The PDK used here is IHP SG13G2 with a modified .lib file: the timing, capacitance and power values were changed, while the .lef, .gds and wire RC files are unchanged. All results below are for the modified .lib, and differ from what the original PDK gives.

**src/rtl/shared_modn_counter_arb_if.sv**
```systemverilog
// Bus bundle for the shared mod-N counter arbiter: request/modulus/enable
// from the requesters, grant/count/status back from the counter.
interface shared_modn_counter_arb_if #(
  parameter int WIDTH = 4
);
  logic [1:0]       req;
  logic [WIDTH-1:0] mod0;
  logic [WIDTH-1:0] mod1;
  logic             en;
  logic [1:0]       gnt;
  logic             busy;
  logic [WIDTH-1:0] q;
  logic [1:0]       done;
  logic             err;

  modport master (
    output req, mod0, mod1, en,
    input  gnt, busy, q, done, err
  );

  modport slave (
    input  req, mod0, mod1, en,
    output gnt, busy, q, done, err
  );
endinterface

```
**src/rtl/shared_modn_counter_arb.sv**
```systemverilog
// One mod-N counter shared by two requesters under round-robin arbitration;
// each grant runs exactly M enabled ticks, then the FSM drops back to IDLE.
//
//   state  | meaning
//   IDLE   | no run; arbitrate pending requests, reject modulus 1
//   RUN    | counting for the latched winner until terminal count or abort
module shared_modn_counter_arb #(
  parameter int WIDTH = 4
) (
  input logic                      clk,
  input logic                      rst,
  shared_modn_counter_arb_if.slave bus
);

  localparam logic [WIDTH-1:0] L_ZERO = '0;
  localparam logic [WIDTH-1:0] L_ONE  = {{(WIDTH-1){1'b0}}, 1'b1};

  typedef enum logic {S_IDLE = 1'b0, S_RUN = 1'b1} state_t;

  state_t           r_state;
  state_t           w_state_nxt;
  logic             r_win;
  logic             r_rr;
  logic [WIDTH-1:0] r_q;
  logic [WIDTH-1:0] r_mlat;
  logic [1:0]       r_done;
  logic             r_err;

  logic             w_sel_win;
  logic [WIDTH-1:0] w_sel_mod;
  logic             w_sel_bad;
  logic             w_any_req;
  logic [WIDTH-1:0] w_last;
  logic             w_abort;
  logic             w_term;
  logic [1:0]       w_gnt;
  logic             w_busy;

  // M_lat of 0 means 2^WIDTH; the wrapping subtraction makes w_last all ones.
  always_comb begin
    w_any_req = (bus.req != 2'b00);
    w_sel_win = r_rr;
    if (bus.req == 2'b01)      w_sel_win = 1'b0;
    else if (bus.req == 2'b10) w_sel_win = 1'b1;
    w_sel_mod = w_sel_win ? bus.mod1 : bus.mod0;
    w_sel_bad = (w_sel_mod == L_ONE);
    w_last    = r_mlat - L_ONE;
    w_abort   = !bus.req[r_win];
    w_term    = bus.en && (r_q == w_last);
  end

  always_ff @(posedge clk) begin
    if (!rst) r_state <= S_IDLE;
    else      r_state <= w_state_nxt;
  end

  always_comb begin
    w_state_nxt = r_state;
    case (r_state)
      S_IDLE:  if (w_any_req && !w_sel_bad) w_state_nxt = S_RUN;
      S_RUN:   if (w_abort || w_term)       w_state_nxt = S_IDLE;
      default: w_state_nxt = S_IDLE;
    endcase
  end

  always_ff @(posedge clk) begin
    if (!rst) begin
      r_win  <= 1'b0;
      r_rr   <= 1'b0;
      r_q    <= L_ZERO;
      r_mlat <= L_ZERO;
      r_done <= 2'b00;
      r_err  <= 1'b0;
    end else begin
      r_done <= 2'b00;
      r_err  <= 1'b0;
      case (r_state)
        S_IDLE: begin
          r_q <= L_ZERO;
          if (w_any_req) begin
            r_mlat <= w_sel_mod;
            if (w_sel_bad) begin
              r_err <= 1'b1;
              r_rr  <= ~w_sel_win;
            end else begin
              r_win <= w_sel_win;
            end
          end
        end
        S_RUN: begin
          // Abort outranks a coincident terminal count.
          if (w_abort) begin
            r_q  <= L_ZERO;
            r_rr <= ~r_win;
          end else if (w_term) begin
            r_q    <= L_ZERO;
            r_done <= r_win ? 2'b10 : 2'b01;
            r_rr   <= ~r_win;
          end else if (bus.en) begin
            r_q <= r_q + L_ONE;
          end
        end
        default: r_q <= L_ZERO;
      endcase
    end
  end

  always_comb begin
    w_busy = (r_state == S_RUN);
    w_gnt  = 2'b00;
    if (w_busy) w_gnt = r_win ? 2'b10 : 2'b01;
  end

  assign bus.gnt  = w_gnt;
  assign bus.busy = w_busy;
  assign bus.q    = r_q;
  assign bus.done = r_done;
  assign bus.err  = r_err;

endmodule

```
**src/flat_wrapper.sv**
```systemverilog
// flat-port wrapper written by rule: the top's interface ports become plain ports
module shared_modn_counter_arb_flat 
#(
  parameter int WIDTH = 4
)
  (clk, rst, bus_req, bus_mod0, bus_mod1, bus_en, bus_gnt, bus_busy, bus_q, bus_done, bus_err);
  shared_modn_counter_arb_if #(.WIDTH(WIDTH)) bus_i ();
  input logic clk;
  input logic rst;
  input wire logic [$bits(bus_i.req)-1:0] bus_req;
  input wire logic [$bits(bus_i.mod0)-1:0] bus_mod0;
  input wire logic [$bits(bus_i.mod1)-1:0] bus_mod1;
  input wire logic [$bits(bus_i.en)-1:0] bus_en;
  output wire logic [$bits(bus_i.gnt)-1:0] bus_gnt;
  output wire logic [$bits(bus_i.busy)-1:0] bus_busy;
  output wire logic [$bits(bus_i.q)-1:0] bus_q;
  output wire logic [$bits(bus_i.done)-1:0] bus_done;
  output wire logic [$bits(bus_i.err)-1:0] bus_err;
  assign bus_i.req = bus_req;
  assign bus_i.mod0 = bus_mod0;
  assign bus_i.mod1 = bus_mod1;
  assign bus_i.en = bus_en;
  assign bus_gnt = bus_i.gnt;
  assign bus_busy = bus_i.busy;
  assign bus_q = bus_i.q;
  assign bus_done = bus_i.done;
  assign bus_err = bus_i.err;
  shared_modn_counter_arb #(.WIDTH(WIDTH)) u_core (.clk(clk), .rst(rst), .bus(bus_i));
endmodule
```
**config.mk**
```make
export PLATFORM = ihp-sg13g2
export DESIGN_NAME = shared_modn_counter_arb_flat
export DESIGN_NICKNAME = d
export VERILOG_FILES = /design/src/rtl/shared_modn_counter_arb_if.sv /design/src/rtl/shared_modn_counter_arb.sv /design/src/flat_wrapper.sv
export SDC_FILE = /design/constraint.sdc
export NUM_CORES = 1
export LEC_CHECK = 0
export ABC_AREA = 0
export BUFFER_PORTS_ARGS = -buffer_cell sg13g2_buf_2
export CAP_MARGIN = 15
export CORE_AREA = 20 20 83 86
export DETAILED_ROUTE_END_ITERATION = 6
export DIE_AREA = 0 0 103 106
export LIB_FILES = /design/modified/sg13g2_stdcell_typ_1p20V_25C.lib
export PLACE_DENSITY_LB_ADDON = 0.3
export SYNTH_ARGS = -nofsm -noshare
export SYNTH_HDL_FRONTEND = slang
export SYNTH_SLANG_ARGS = --single-unit
```
**constraint.sdc**
```tcl
create_clock -name clk -period 1.52 [get_ports clk]
set_input_delay 0.152 -clock clk [delete_from_list [all_inputs] [get_ports clk]]
set_output_delay 0.152 -clock clk [all_outputs]
set_load 0.05 [all_outputs]
```
**ihp-sg13g2_excerpts/config.mk**
```make
# Excerpt of ihp-sg13g2/config.mk
# The design's config.mk overrides what is set with ?=.
export DONT_USE_CELLS += \
sg13g2_lgcp_1 \
sg13g2_sighold \
sg13g2_slgcp_1 \
sg13g2_dfrbp_2
export IO_PLACER_V ?= Metal2
export IO_PLACER_H ?= Metal3
export MIN_ROUTING_LAYER    ?= Metal2
export MAX_ROUTING_LAYER    ?= Metal5
```
**ihp-sg13g2_excerpts/tech.lef**
```lef
# Excerpt of ihp-sg13g2/lef/sg13g2_tech.lef
LAYER Metal2
  TYPE ROUTING ;
  DIRECTION VERTICAL ;
  PITCH 0.48 ;
  WIDTH 0.20 ;
END Metal2
LAYER Metal3
  TYPE ROUTING ;
  DIRECTION HORIZONTAL ;
  PITCH 0.42 ;
  WIDTH 0.20 ;
END Metal3
LAYER Metal4
  TYPE ROUTING ;
  DIRECTION VERTICAL ;
  PITCH 0.48 ;
  WIDTH 0.20 ;
END Metal4
LAYER Metal5
  TYPE ROUTING ;
  DIRECTION HORIZONTAL ;
  PITCH 0.42 ;
  WIDTH 0.20 ;
END Metal5
# Excerpt of ihp-sg13g2/lef/sg13g2_stdcell.lef
SITE CoreSite
  CLASS CORE ;
  SIZE 0.48 BY 3.78 ;
END CoreSite
```
**ihp-sg13g2_excerpts/setRC.tcl**
```tcl
# Excerpt of ihp-sg13g2/setRC.tcl
# Resistance in kohm and capacitance in pF, per um of wire. Final timing uses extracted values instead.
set_layer_rc -layer Metal2 -resistance 2.53519E-03 -capacitance 1.69121E-04
set_layer_rc -layer Metal3 -resistance 1.54329E-03 -capacitance 1.82832E-04
set_layer_rc -layer Metal4 -resistance 6.31424E-04 -capacitance 1.66454E-04
set_layer_rc -layer Metal5 -resistance 6.84051E-04 -capacitance 8.57431E-05
set_wire_rc -signal -resistance 2.07259E-03 -capacitance 1.73072E-04
set_wire_rc -clock -resistance 2.48603E-03 -capacitance 1.44812E-04
```
**ihp-sg13g2_excerpts/modified/cells.lib**
```liberty
/* Modified .lib (not the original IHP SG13G2 values) */
/* An excerpt, not the whole library; the values are the modified ones that the flow read. It holds,
   for a selection of cell families, the type with the most instances after synthesis of the first
   run. It also covers part of the worst setup path after layout of the first run. Delay tables are
   given for some arcs of that path, cut to the rows and columns near its slews and loads. Where
   several tables fit an arc's edges, the slowest sets its delay; tables that set no delay on this
   path are left out. The other tables are samples, cut to their first index points. Other cells,
   attributes and tables are omitted. */
/* /design/modified/sg13g2_stdcell_typ_1p20V_25C.lib (modified) */
library (sg13g2_stdcell_typ_1p20V_25C) {
  delay_model : table_lookup;
  capacitive_load_unit (1,pf);
  leakage_power_unit : "1pW";
  time_unit : "1ns";
  voltage_unit : "1V";
  input_threshold_pct_fall : 50;
  input_threshold_pct_rise : 50;
  nom_voltage : 1.2;
  output_threshold_pct_fall : 50;
  output_threshold_pct_rise : 50;
  slew_lower_threshold_pct_fall : 20;
  slew_lower_threshold_pct_rise : 20;
  slew_upper_threshold_pct_fall : 80;
  slew_upper_threshold_pct_rise : 80;
  power_lut_template (POWER_7x7ds1) {
    variable_1 : input_transition_time;
    variable_2 : total_output_net_capacitance;
  }
  lu_table_template (TIMING_DELAY_7x7ds1) {
    variable_1 : input_net_transition;
    variable_2 : total_output_net_capacitance;
  }
  power_lut_template (passive_POWER_7x1ds1) {
    variable_1 : input_transition_time;
  }
  cell (sg13g2_a21oi_1) {
    area : 9.072;
    cell_leakage_power : 264.442;
    pin (Y) {
      direction : "output";
      function : "!((A1*A2)+B1)";
    }
    pin (A1) {
      direction : "input";
      capacitance : 0.00370712;
    }
    pin (A2) {
      direction : "input";
      capacitance : 0.00375087;
    }
    pin (B1) {
      direction : "input";
      capacitance : 0.0035403;
    }
  }
  cell (sg13g2_a221oi_1) {
    area : 14.5152;
    pin (Y) {
      direction : "output";
      function : "!((A1*A2)+(B1*B2)+C1)";
      timing () {
        related_pin : "A2";
        timing_sense : negative_unate;
        timing_type : combinational;
        when : "(A1 * B1 * !B2 * !C1)";
        cell_rise (TIMING_DELAY_7x7ds1) {
          index_1 ("0.0186, 0.0966, 0.174");
          index_2 ("0.001, 0.0234, 0.039");
          values ( \
            "0.0925244, 0.248258, 0.355297", \
            "0.116133, 0.272846, 0.380047", \
            "0.132171, 0.291113, 0.398485" \
          );
        }
      }
    }
    pin (A1) {
      direction : "input";
      capacitance : 0.00364886;
    }
    pin (A2) {
      direction : "input";
      capacitance : 0.00369304;
    }
    pin (B1) {
      direction : "input";
      capacitance : 0.00359717;
    }
    pin (B2) {
      direction : "input";
      capacitance : 0.00371533;
    }
    pin (C1) {
      direction : "input";
      capacitance : 0.00351276;
    }
  }
  cell (sg13g2_and2_1) {
    area : 9.072;
    cell_leakage_power : 337.145;
    pin (X) {
      direction : "output";
      function : "(A*B)";
      timing () {
        related_pin : "A";
        timing_sense : positive_unate;
        timing_type : combinational;
        cell_rise (TIMING_DELAY_7x7ds1) {
          index_1 ("0.0186, 0.0966");
          index_2 ("0.001, 0.0234");
          values ( \
            "0.0563529, 0.11482", \
            "0.0837141, 0.143008" \
          );
        }
      }
    }
    pin (A) {
      direction : "input";
      capacitance : 0.0033816;
    }
    pin (B) {
      direction : "input";
      capacitance : 0.00337304;
    }
  }
  cell (sg13g2_dfrbpq_1) {
    area : 48.9888;
    cell_leakage_power : 1281.4;
    pin (Q) {
      direction : "output";
      function : "IQ";
      timing () {
        related_pin : "CLK";
        timing_sense : non_unate;
        timing_type : rising_edge;
        cell_fall (TIMING_DELAY_7x7ds1) {
          index_1 ("0.0186, 0.0966");
          index_2 ("0.001, 0.0234");
          values ( \
            "0.101828, 0.138018", \
            "0.12665, 0.162923" \
          );
        }
      }
    }
    pin (CLK) {
      direction : "input";
      capacitance : 0.00365598;
      internal_power () {
        rise_power (passive_POWER_7x1ds1) {
          index_1 ("0.0186, 0.0966, 0.174");
          values ( \
            "0.017233, 0.0166304, 0.0166716" \
          );
        }
      }
    }
    pin (D) {
      direction : "input";
      capacitance : 0.0018739;
    }
    pin (RESET_B) {
      direction : "input";
      capacitance : 0.00671439;
    }
    ff (IQ,IQN) {
      clear : "RESET_B'";
      clocked_on : "CLK";
      next_state : "D";
    }
  }
  cell (sg13g2_inv_1) {
    area : 5.4432;
    cell_leakage_power : 147.427;
    pin (Y) {
      direction : "output";
      function : "!(A)";
      timing () {
        related_pin : "A";
        timing_sense : negative_unate;
        timing_type : combinational;
        cell_rise (TIMING_DELAY_7x7ds1) {
          index_1 ("0.0186, 0.0966, 0.174");
          index_2 ("0.001, 0.0234, 0.039");
          values ( \
            "0.013984, 0.0577299, 0.0871332", \
            "0.0270867, 0.0866177, 0.117193", \
            "0.0336323, 0.1095, 0.143641" \
          );
        }
      }
    }
    pin (A) {
      direction : "input";
      capacitance : 0.00332624;
    }
  }
  cell (sg13g2_mux2_1) {
    area : 18.144;
    cell_leakage_power : 527.165;
    pin (X) {
      direction : "output";
      function : "(!S*A0)+(S*A1)";
      timing () {
        related_pin : "S";
        timing_sense : negative_unate;
        timing_type : combinational;
        when : "(A0 * !A1)";
        cell_fall (TIMING_DELAY_7x7ds1) {
          index_1 ("0.0966, 0.174, 0.3294, 0.6408");
          index_2 ("0.001, 0.0234");
          values ( \
            "0.159953, 0.221337", \
            "0.179737, 0.241012", \
            "0.208117, 0.26948", \
            "0.249628, 0.311012" \
          );
        }
      }
      internal_power () {
        related_pin : "S";
        rise_power (POWER_7x7ds1) {
          index_1 ("0.0186, 0.0966, 0.174");
          index_2 ("0.001, 0.0234, 0.039");
          values ( \
            "0.011709, 0.0122, 0.0122355", \
            "0.0115912, 0.0120573, 0.0121326", \
            "0.011551, 0.0119257, 0.0120052" \
          );
        }
      }
    }
    pin (A0) {
      direction : "input";
      capacitance : 0.00322544;
    }
    pin (A1) {
      direction : "input";
      capacitance : 0.00334615;
    }
    pin (S) {
      direction : "input";
      capacitance : 0.00585836;
    }
  }
  cell (sg13g2_nand2_1) {
    area : 7.2576;
    cell_leakage_power : 164.929;
    pin (Y) {
      direction : "output";
      function : "!(A*B)";
      timing () {
        related_pin : "A";
        timing_sense : negative_unate;
        timing_type : combinational;
        cell_rise (TIMING_DELAY_7x7ds1) {
          index_1 ("0.0186, 0.0966");
          index_2 ("0.001, 0.0234");
          values ( \
            "0.0145395, 0.0555906", \
            "0.0279716, 0.0828883" \
          );
        }
      }
    }
    pin (A) {
      direction : "input";
      capacitance : 0.0032611;
    }
    pin (B) {
      direction : "input";
      capacitance : 0.00336528;
    }
  }
  cell (sg13g2_nor2_1) {
    area : 7.2576;
    cell_leakage_power : 165.847;
    pin (Y) {
      direction : "output";
      function : "!(A+B)";
      timing () {
        related_pin : "A";
        timing_sense : negative_unate;
        timing_type : combinational;
        cell_rise (TIMING_DELAY_7x7ds1) {
          index_1 ("0.0186, 0.0966, 0.174");
          index_2 ("0.001, 0.0234, 0.039");
          values ( \
            "0.0331388, 0.136604, 0.20753", \
            "0.0518324, 0.161192, 0.232356", \
            "0.0619897, 0.182645, 0.254717" \
          );
        }
      }
      internal_power () {
        related_pin : "B";
        rise_power (POWER_7x7ds1) {
          index_1 ("0.0186, 0.0966");
          index_2 ("0.001, 0.0234, 0.039");
          values ( \
            "0.00328496, 0.00389937, 0.00390306", \
            "0.00316228, 0.00352688, 0.00357911" \
          );
        }
      }
    }
    pin (A) {
      direction : "input";
      capacitance : 0.00301027;
    }
    pin (B) {
      direction : "input";
      capacitance : 0.00288987;
    }
  }
  cell (sg13g2_o21ai_1) {
    area : 9.072;
    cell_leakage_power : 219.087;
    pin (Y) {
      direction : "output";
      function : "!((A1+A2)*B1)";
      timing () {
        related_pin : "A1";
        timing_sense : negative_unate;
        timing_type : combinational;
        cell_rise (TIMING_DELAY_7x7ds1) {
          index_1 ("0.0186, 0.0966, 0.174");
          index_2 ("0.0234, 0.039, 0.0648");
          values ( \
            "0.163248, 0.241618, 0.370853", \
            "0.186903, 0.265481, 0.394898", \
            "0.207148, 0.286013, 0.415584" \
          );
        }
      }
    }
    pin (A1) {
      direction : "input";
      capacitance : 0.00397843;
    }
    pin (A2) {
      direction : "input";
      capacitance : 0.00394191;
    }
    pin (B1) {
      direction : "input";
      capacitance : 0.00378736;
    }
  }
  cell (sg13g2_or4_2) {
    area : 16.3296;
    cell_leakage_power : 202.401;
    pin (X) {
      direction : "output";
      function : "(A+B+C+D)";
      timing () {
        related_pin : "A";
        timing_sense : positive_unate;
        timing_type : combinational;
        cell_fall (TIMING_DELAY_7x7ds1) {
          index_1 ("0.0186, 0.0966, 0.174");
          index_2 ("0.001, 0.0468");
          values ( \
            "0.213168, 0.310071", \
            "0.237251, 0.33398", \
            "0.25521, 0.352246" \
          );
        }
      }
    }
    pin (A) {
      direction : "input";
      capacitance : 0.00367213;
    }
    pin (B) {
      direction : "input";
      capacitance : 0.00356804;
    }
    pin (C) {
      direction : "input";
      capacitance : 0.0035228;
    }
    pin (D) {
      direction : "input";
      capacitance : 0.00340063;
    }
  }
  cell (sg13g2_tiehi) {
    area : 7.2576;
    cell_leakage_power : 69.0987;
    pin (L_HI) {
      direction : "output";
      function : "1";
    }
  }
  cell (sg13g2_xnor2_1) {
    area : 14.5152;
    cell_leakage_power : 325.261;
    pin (Y) {
      direction : "output";
      function : "!(A^B)";
      timing () {
        related_pin : "A";
        timing_sense : non_unate;
        timing_type : combinational;
        cell_rise (TIMING_DELAY_7x7ds1) {
          index_1 ("0.0186, 0.0966, 0.174");
          index_2 ("0.001, 0.0234");
          values ( \
            "0.041341, 0.141675", \
            "0.0622727, 0.166123", \
            "0.0752759, 0.187239" \
          );
        }
      }
    }
    pin (A) {
      direction : "input";
      capacitance : 0.00787051;
    }
    pin (B) {
      direction : "input";
      capacitance : 0.00712363;
    }
  }
}
```
The following results are with the modified .lib, not the original.
Use of the excerpt's cells after synthesis of the first run:

Instances and area
* dfrbpq_1: number 14, area 685.8 um^2
* nor2_1: number 12, area 87.1 um^2
* inv_1: number 9, area 49.0 um^2
* mux2_1: number 7, area 127.0 um^2
* a21oi_1: number 7, area 63.5 um^2
* nand2_1: number 7, area 50.8 um^2
* o21ai_1: number 5, area 45.4 um^2
* xnor2_1: number 4, area 58.1 um^2
* or4_2: number 1, area 16.3 um^2
* a221oi_1: number 1, area 14.5 um^2
* and2_1: number 1, area 9.1 um^2
* tiehi: number 1, area 7.3 um^2
* other types (11): number 23, area 239.5 um^2
* all cells: number 92, area 1453.3 um^2

Slew, load and delay along the final worst setup path of the first run:

Loads are pin plus wire capacitance. Wire resistance can move a delay away from a plain table lookup.

* path type: reg-to-reg
* launch clock arrival: 0.1269 ns

Arc by arc
* dfrbpq_1: pins CLK to Q, transitions rise to fall, wire delay to the input 0.0000 ns, input slew 0.0636 ns, fanout 2, load 0.0128 pF, cell delay 0.1352 ns, arrival at the output 0.2621 ns
* o21ai_1: pins A1 to Y, transitions fall to rise, wire delay to the input 0.0002 ns, input slew 0.0315 ns, fanout 5, load 0.0320 pF, cell delay 0.2103 ns, arrival at the output 0.4726 ns
* mux2_1: pins S to X, transitions rise to fall, wire delay to the input 0.0005 ns, input slew 0.2466 ns, fanout 2, load 0.0094 pF, cell delay 0.2160 ns, arrival at the output 0.6890 ns
* or4_2: pins A to X, transitions fall to fall, wire delay to the input 0.0001 ns, input slew 0.0480 ns, fanout 5, load 0.0234 pF, cell delay 0.2694 ns, arrival at the output 0.9585 ns
* a221oi_1: pins A2 to Y, transitions fall to rise, wire delay to the input 0.0004 ns, input slew 0.0780 ns, fanout 1, load 0.0066 pF, cell delay 0.1498 ns, arrival at the output 1.1088 ns
* mux2_1: pins S to X, transitions rise to fall, wire delay to the input 0.0000 ns, input slew 0.1164 ns, fanout 1, load 0.0022 pF, cell delay 0.1683 ns, arrival at the output 1.2771 ns

* arrival time: 1.2771 ns
* data required time: 1.5773 ns
* slack: 0.3003 ns

The following results are with the modified .lib, not the original.
==> results.py, run 1 <==
metrics = {
    "sta": {
        "relSlewSlack_pct": 90.2,
        "hold_viol_final": 0,
        "setup_ws_ps": 300,
        "setup-violations-final": 0,
        "tightest_slew_ps": 247,
        "fin_crit_ps": 1220,
        "fmax_ghz": 0.820,
        "rsz0062_at_grt": "false",
        "setup-tns-final_ps": 0,
        "final_min_period_over_clock_period_pct": 80.2,
        "fanout_violations": 0,
        "finClkSkew_ps": 3.51,
        "hold_ws_ps": 154,
        "slew_violations": 0,
    },
    "clock_tree": {
        "cts_num_sinks": 14,
        "post-cts-setup-buffers": 0,
        "cts_buffer_depth": 2,
        "clk_pin_slew_ps": 60,
        "cts_made_buffers": 3,
        "cts_max_level": 1,
        "cts_tree": "done",
        "clock_latency_ps": 130,
        "cts_root_buf": "buf_2",
        "cts_resized": 0,
        "cts_hold_buf": 0,
    },
    "critical_path": {
        "critPathKind": "register to register",
        "path_common_cell": "mux2_1",
        "crit_arrival_ps": 1280,
        "path_buf_inv": 0,
        "worstPathCellList": "o21ai_1 > mux2_1 > or4_2 > a221oi_1 > mux2_1",
        "end_kind": "register",
        "start_kind": "register",
        "crit_family": "multiplexers",
        "path_max_fanout": 5,
        "cp_slowest_stage_delay_ps": 270,
        "required_ps": 1580,
        "critPathSlowestCell": "or4_2",
    },
    "final_layout": {
        "antenna_cells": 0,
        "drive_gt1_share_pct": 21.2,
        "area_growth_pct": 23.1,
        "utilization_pct": 47.4,
        "layout.cells.non_filler": 132,
        "nNetsFinal": 147,
        "fin_area_sq_um": 1790,
    },
    "power": {
        "p_leak_nw": 169,
        "power_density_nw_per_um2": 645,
        "ir_drop_uv": 4790,
        "p_total_mw": 1.15,
    },
    "drt": {
        "avgViaCountPerCell": 5.18,
        "ant_nets": 0,
        "wirelength_mm": 2.57,
        "via_count": 684,
        "wl_per_cell_um": 19.4,
        "drc": 0,
        "metal2Wirelength_mm": 1.37,
        "wl_metal3_mm": 1.16,
        "drt_first_iter_violations": 32,
        "dr.pass1.iters": 3,
        "wl_metal4_um": 32,
    },
    "status": {
        "outcome": "finished clean",
    },
    "global_routing": {
        "grt_max_degree": 9,
        "grt_pass1_wl_mm": 4.26,
        "grt_overflow_total": 0,
        "antenna_found_initial": 0,
        "grtUsageTotal_pct": 3.60,
        "grt_pass1_vias": 723,
    },
    "job": {
        "drv_cap": 0,
    },
    "floorplan": {
        "core-area_sq_um": 3770,
        "fp.dieArea_sq_um": 10900,
        "rows": 16,
        "io_pins": 23,
        "initial_core_util_pct": 38.5,
        "die_width_um": 103,
        "tap-cell-count": 0,
        "die_y_um": 106,
    },
    "min_path": {
        "hp-class": "primary input to register",
    },
    "yosys": {
        "yosysSeqAreaShare_pct": 47.2,
        "yosysWarningCount": 1,
        "netlist_area_sq_um": 1450,
        "syn_area_per_cell_sq_um": 15.8,
        "synth_top_area_share_pct": 47.2,
        "netlist_top_cells_area": "dfrbpq_1 (47%), mux2_1 (8.7%), nor2_1 (6.0%)",
        "postSynthRegisterBits": 14,
        "synth.distinct_cells": 23,
        "synthFlopType": "dfrbpq_1",
        "syn_inst": 92,
        "synth_top_cell_by_area": "dfrbpq_1",
    },
    "placement": {
        "portBuffers": 22,
        "postPlaceCellArea_sq_um": 1760,
        "dp_slack_ps": 176,
        "gp_congestion": 0.569,
        "dp_cells": 129,
        "hpwl_mm": 2.16,
    },
}
==> final cells by class <==
cell class | count | area [sq um]
Timing Repair Buffer | 24 | 214
Tie cell | 14 | 102
Inverter | 9 | 49.0
Sequential cell | 14 | 686
Fill cell | 242 | 1980
Multi-Input combinational cell | 68 | 711
Clock buffer | 3 | 27.2
==> worst min-delay path: cells and delay by family <==
kind                   cells  cell delay, ps
AND/OR/NAND/NOR            2              60
buffers and inverters      1              50
==> cell usage in the layout (no fill, tap or decap), types with 2 or more instances in the layout <==
master,count
buf_2,25
dfrbpq_1,14
tiehi,14
nor2_1,12
inv_1,9
mux2_1,7
nand2_1,7
a21oi_1,7
nand2b_1,6
o21ai_1,5
xnor2_1,4
nand3_1,3
nor3_1,3
nor2b_1,3
nand3b_1,2
buf_1,2
==> cells in the mapped netlist, drive strengths merged, types with 3 or more instances <==
cell	number
nand3	3
xnor2	4
nand2	7
mux2	7
inv	9
nand2b	6
dfrbpq	14
nor3	3
nor2b	4
nor2	12
a21oi	8
o21ai	5
==> path summary, 6_finish.rpt <==
check	end	cells after the start	slack [ps]	from
worst max-delay path	u_core.r_rr$_SDFFE_PN0P_	5	300	u_core.r_rr$_SDFFE_PN0P_
worst min register to register	u_core.bus.done[0]$_SDFF_PN0_	1	210	u_core.r_win$_SDFFE_PN0P_
worst min-delay path	u_core.bus.err$_SDFF_PP0_	3	150	rst
worst max register to register	u_core.r_rr$_SDFFE_PN0P_	5	300	u_core.r_rr$_SDFFE_PN0P_
==> registers in the layout, summed over array words and instances (netlist names) <==
register,flops
u_core.bus.busy,1
u_core.bus.done,2
u_core.bus.err,1
u_core.bus.q,4
u_core.r_mlat,4
u_core.r_rr,1
u_core.r_win,1
==> per-layer routing <==
metal   track usage, %  vias to the layer above  part of all wire [%]
Metal5               0                        -                     0
Metal4               0                        0                   1.2
Metal3            5.63                        6                    45
Metal2            9.33                      293                    53
Metal1               -                      385                     -
==> kinds of logic after synthesis <==
| logic type | synth area share (%) |
|---|---|
| XOR/XNOR | 4.99 |
| flip-flops | 47.2 |
| AO/OA/AOI/OAI | 10.4 |
| buffers and inverters | 3.37 |
| other | 0.499 |
| multiplexers | 8.74 |
| AND/OR/NAND/NOR | 24.8 |
==> power by group <==
| group | internal (mW) | switching (mW) |
|---|---|---|
| clock | 0.0497 | 0.0879 |
| sequential | 0.821 | 0.0156 |
| combinational | 0.0927 | 0.0868 |
| total | 0.963 | 0.190 |
Note: power is estimated with default switching activity, not from simulation.
==> run 2, diff against run 1 <==
Clock period 1.52 ns to 1.2 ns, I/O delays scaled along.
The following results are with the modified .lib, not the original.
==> run 2 against run 1 <==
Compared with the run above: die area unchanged; hold slack worse by 44 ps; clock-buffer cell count unchanged; utilization up 0.24 points; global-route usage about the same; worst setup slack worse by 220 ps; cell count up 0.76%; via count down 1.6%; clock power up 24%; power up 27%; largest cell class unchanged; highest routed layer unchanged.
==> results.py, run 2 (same netlist as run 1, synthesis figures left out) <==
metrics = {
    "status": {
        "outcome": "finished clean",
    },
    "drt": {
        "metal2Wirelength_mm": 1.49,
        "wirelength_mm": 2.68,
        "ant_nets": 0,
        "drt_first_iter_violations": 27,
        "dr.pass1.iters": 4,
        "drc": 0,
        "wl_metal3_mm": 1.15,
        "wl_per_cell_um": 20.2,
        "wl_metal4_um": 49,
        "avgViaCountPerCell": 5.06,
        "via_count": 673,
    },
    "power": {
        "power_frac_comb_pct": 15.9,
        "power_density_nw_per_um2": 814,
        "clock_power_share_pct": 11.7,
        "internal_power_mw": 1.22,
        "ir_drop_uv": 6150,
        "switching_share_pct": 16.4,
        "p_leak_nw": 171,
        "power_switching_mw": 0.240,
        "p_total_mw": 1.46,
        "p_seq_share_pct": 72.4,
    },
    "final_layout": {
        "fin_area_sq_um": 1800,
        "nNetsFinal": 148,
        "antenna_cells": 0,
        "most-common-layout-cells": "buf_2 (26), dfrbpq_1 (14), tiehi (14)",
        "area_growth_pct": 23.7,
        "utilization_pct": 47.6,
        "drive_gt1_share_pct": 21.8,
        "final_common_cell": "buf_2",
    },
    "placement": {
        "dp_slack_ps": -21.6,
        "gp_congestion": 0.569,
        "postPlaceCellArea_sq_um": 1770,
        "portBuffers": 22,
        "hpwl_mm": 2.22,
    },
    "critical_path": {
        "path_max_fanout": 6,
        "timing.critical_path.from": "u_core.r_rr$_SDFFE_PN0P_",
        "crit-reg2reg-launch": "u_core.r_rr$_SDFFE_PN0P_",
        "end_kind": "register",
        "crit_arrival_ps": 1180,
        "start_kind": "register",
        "required_ps": 1260,
        "critPathKind": "register to register",
    },
    "floorplan": {
        "fp.dieArea_sq_um": 10900,
        "io_pins": 23,
        "die_y_um": 106,
        "core-area_sq_um": 3770,
        "initial_core_util_pct": 38.5,
        "tap-cell-count": 0,
        "rows": 16,
        "die_width_um": 103,
    },
    "sta": {
        "hold_viol_final": 0,
        "rsz0062_at_grt": "false",
        "setup_ws_ps": 76.1,
        "slew_violations": 0,
        "tightest_slew_ps": 161,
        "setup-violations-final": 0,
        "final_min_period_over_clock_period_pct": 93.7,
        "fmax_ghz": 0.890,
        "relSlewSlack_pct": 93.6,
        "fin_crit_ps": 1120,
        "finClkSkew_ps": 5.73,
        "fanout_violations": 0,
    },
    "clock_tree": {
        "cts_num_sinks": 14,
        "cts_made_buffers": 3,
        "cts_buffer_depth": 2,
        "clock_latency_ps": 130,
        "cts_hold_buf": 0,
        "clk_pin_slew_ps": 60,
        "cts_resized": 0,
        "cts_max_level": 1,
        "cts_root_buf": "buf_2",
        "cts_tree": "done",
        "post-cts-setup-buffers": 0,
    },
    "global_routing": {
        "grtUsageTotal_pct": 3.61,
        "grt_overflow_total": 0,
        "grt_pass1_wl_mm": 4.26,
        "grt_pass1_vias": 716,
        "grt_max_degree": 9,
        "antenna_found_initial": 0,
    },
    "job": {
        "drv_cap": 0,
    },
    "min_path": {
        "hold_start": "rst",
        "hp-class": "primary input to register",
    },
}
run 2: power groups by stage:
| stage | sequential (mW) | combinational (mW) | clock, mW |
|---|---|---|---|
| after global routing | 1.06 | 0.253 | 0.194 |
| after floorplan | 1.08 | 0.163 | 0 |
| after global placement | 1.08 | 0.230 | 0 |
| after CTS | 1.06 | 0.233 | 0.180 |
| final | 1.06 | 0.233 | 0.171 |
| after detailed placement | 1.08 | 0.232 | 0 |
run 2: area by class of cell:
cell class,count,area (sq um)
clock buffer,3,27.2
fill,230,1980
inverter,9,49.0
multi-input combinational,68,711
sequential,14,686
tie,14,102
timing repair buffer,25,223
run 2: path summary, 6_finish.rpt:
kind / end / slack (ps) / cells after the start
max reg2reg: u_core.r_rr$_SDFFE_PN0P_ / 80 / 6
min: u_core.bus.err$_SDFF_PP0_ / 110 / 3
min reg2reg: u_core.bus.done[0]$_SDFF_PN0_ / 220 / 1
max: u_core.r_rr$_SDFFE_PN0P_ / 80 / 6
run 2: worst max-delay path: stages, from the launching register on:
cell and delay [ps]:
dfrbpq_1 130, o21ai_1 60, buf_2 90, mux2_1 170
or4_2 250, a221oi_1 170, mux2_1 180
run 2: per-stage QoR:
stage	setup TNS (ps)	std cells	hold slack, ps
2_1_floorplan	-3.90	105	181
3_3_place_gp	0	130	202
3_5_place_dp	-21.6	130	209
4_1_cts	0	133	108
5_1_grt	0	133	106
6_report	0	133	110
run 2: layer usage:
metal | global-route usage (%) | part of all wire [%]
Metal2 | 9.98 | 55
Metal3 | 5.20 | 43
Metal4 | 0 | 1.8
Metal5 | 0 | 0
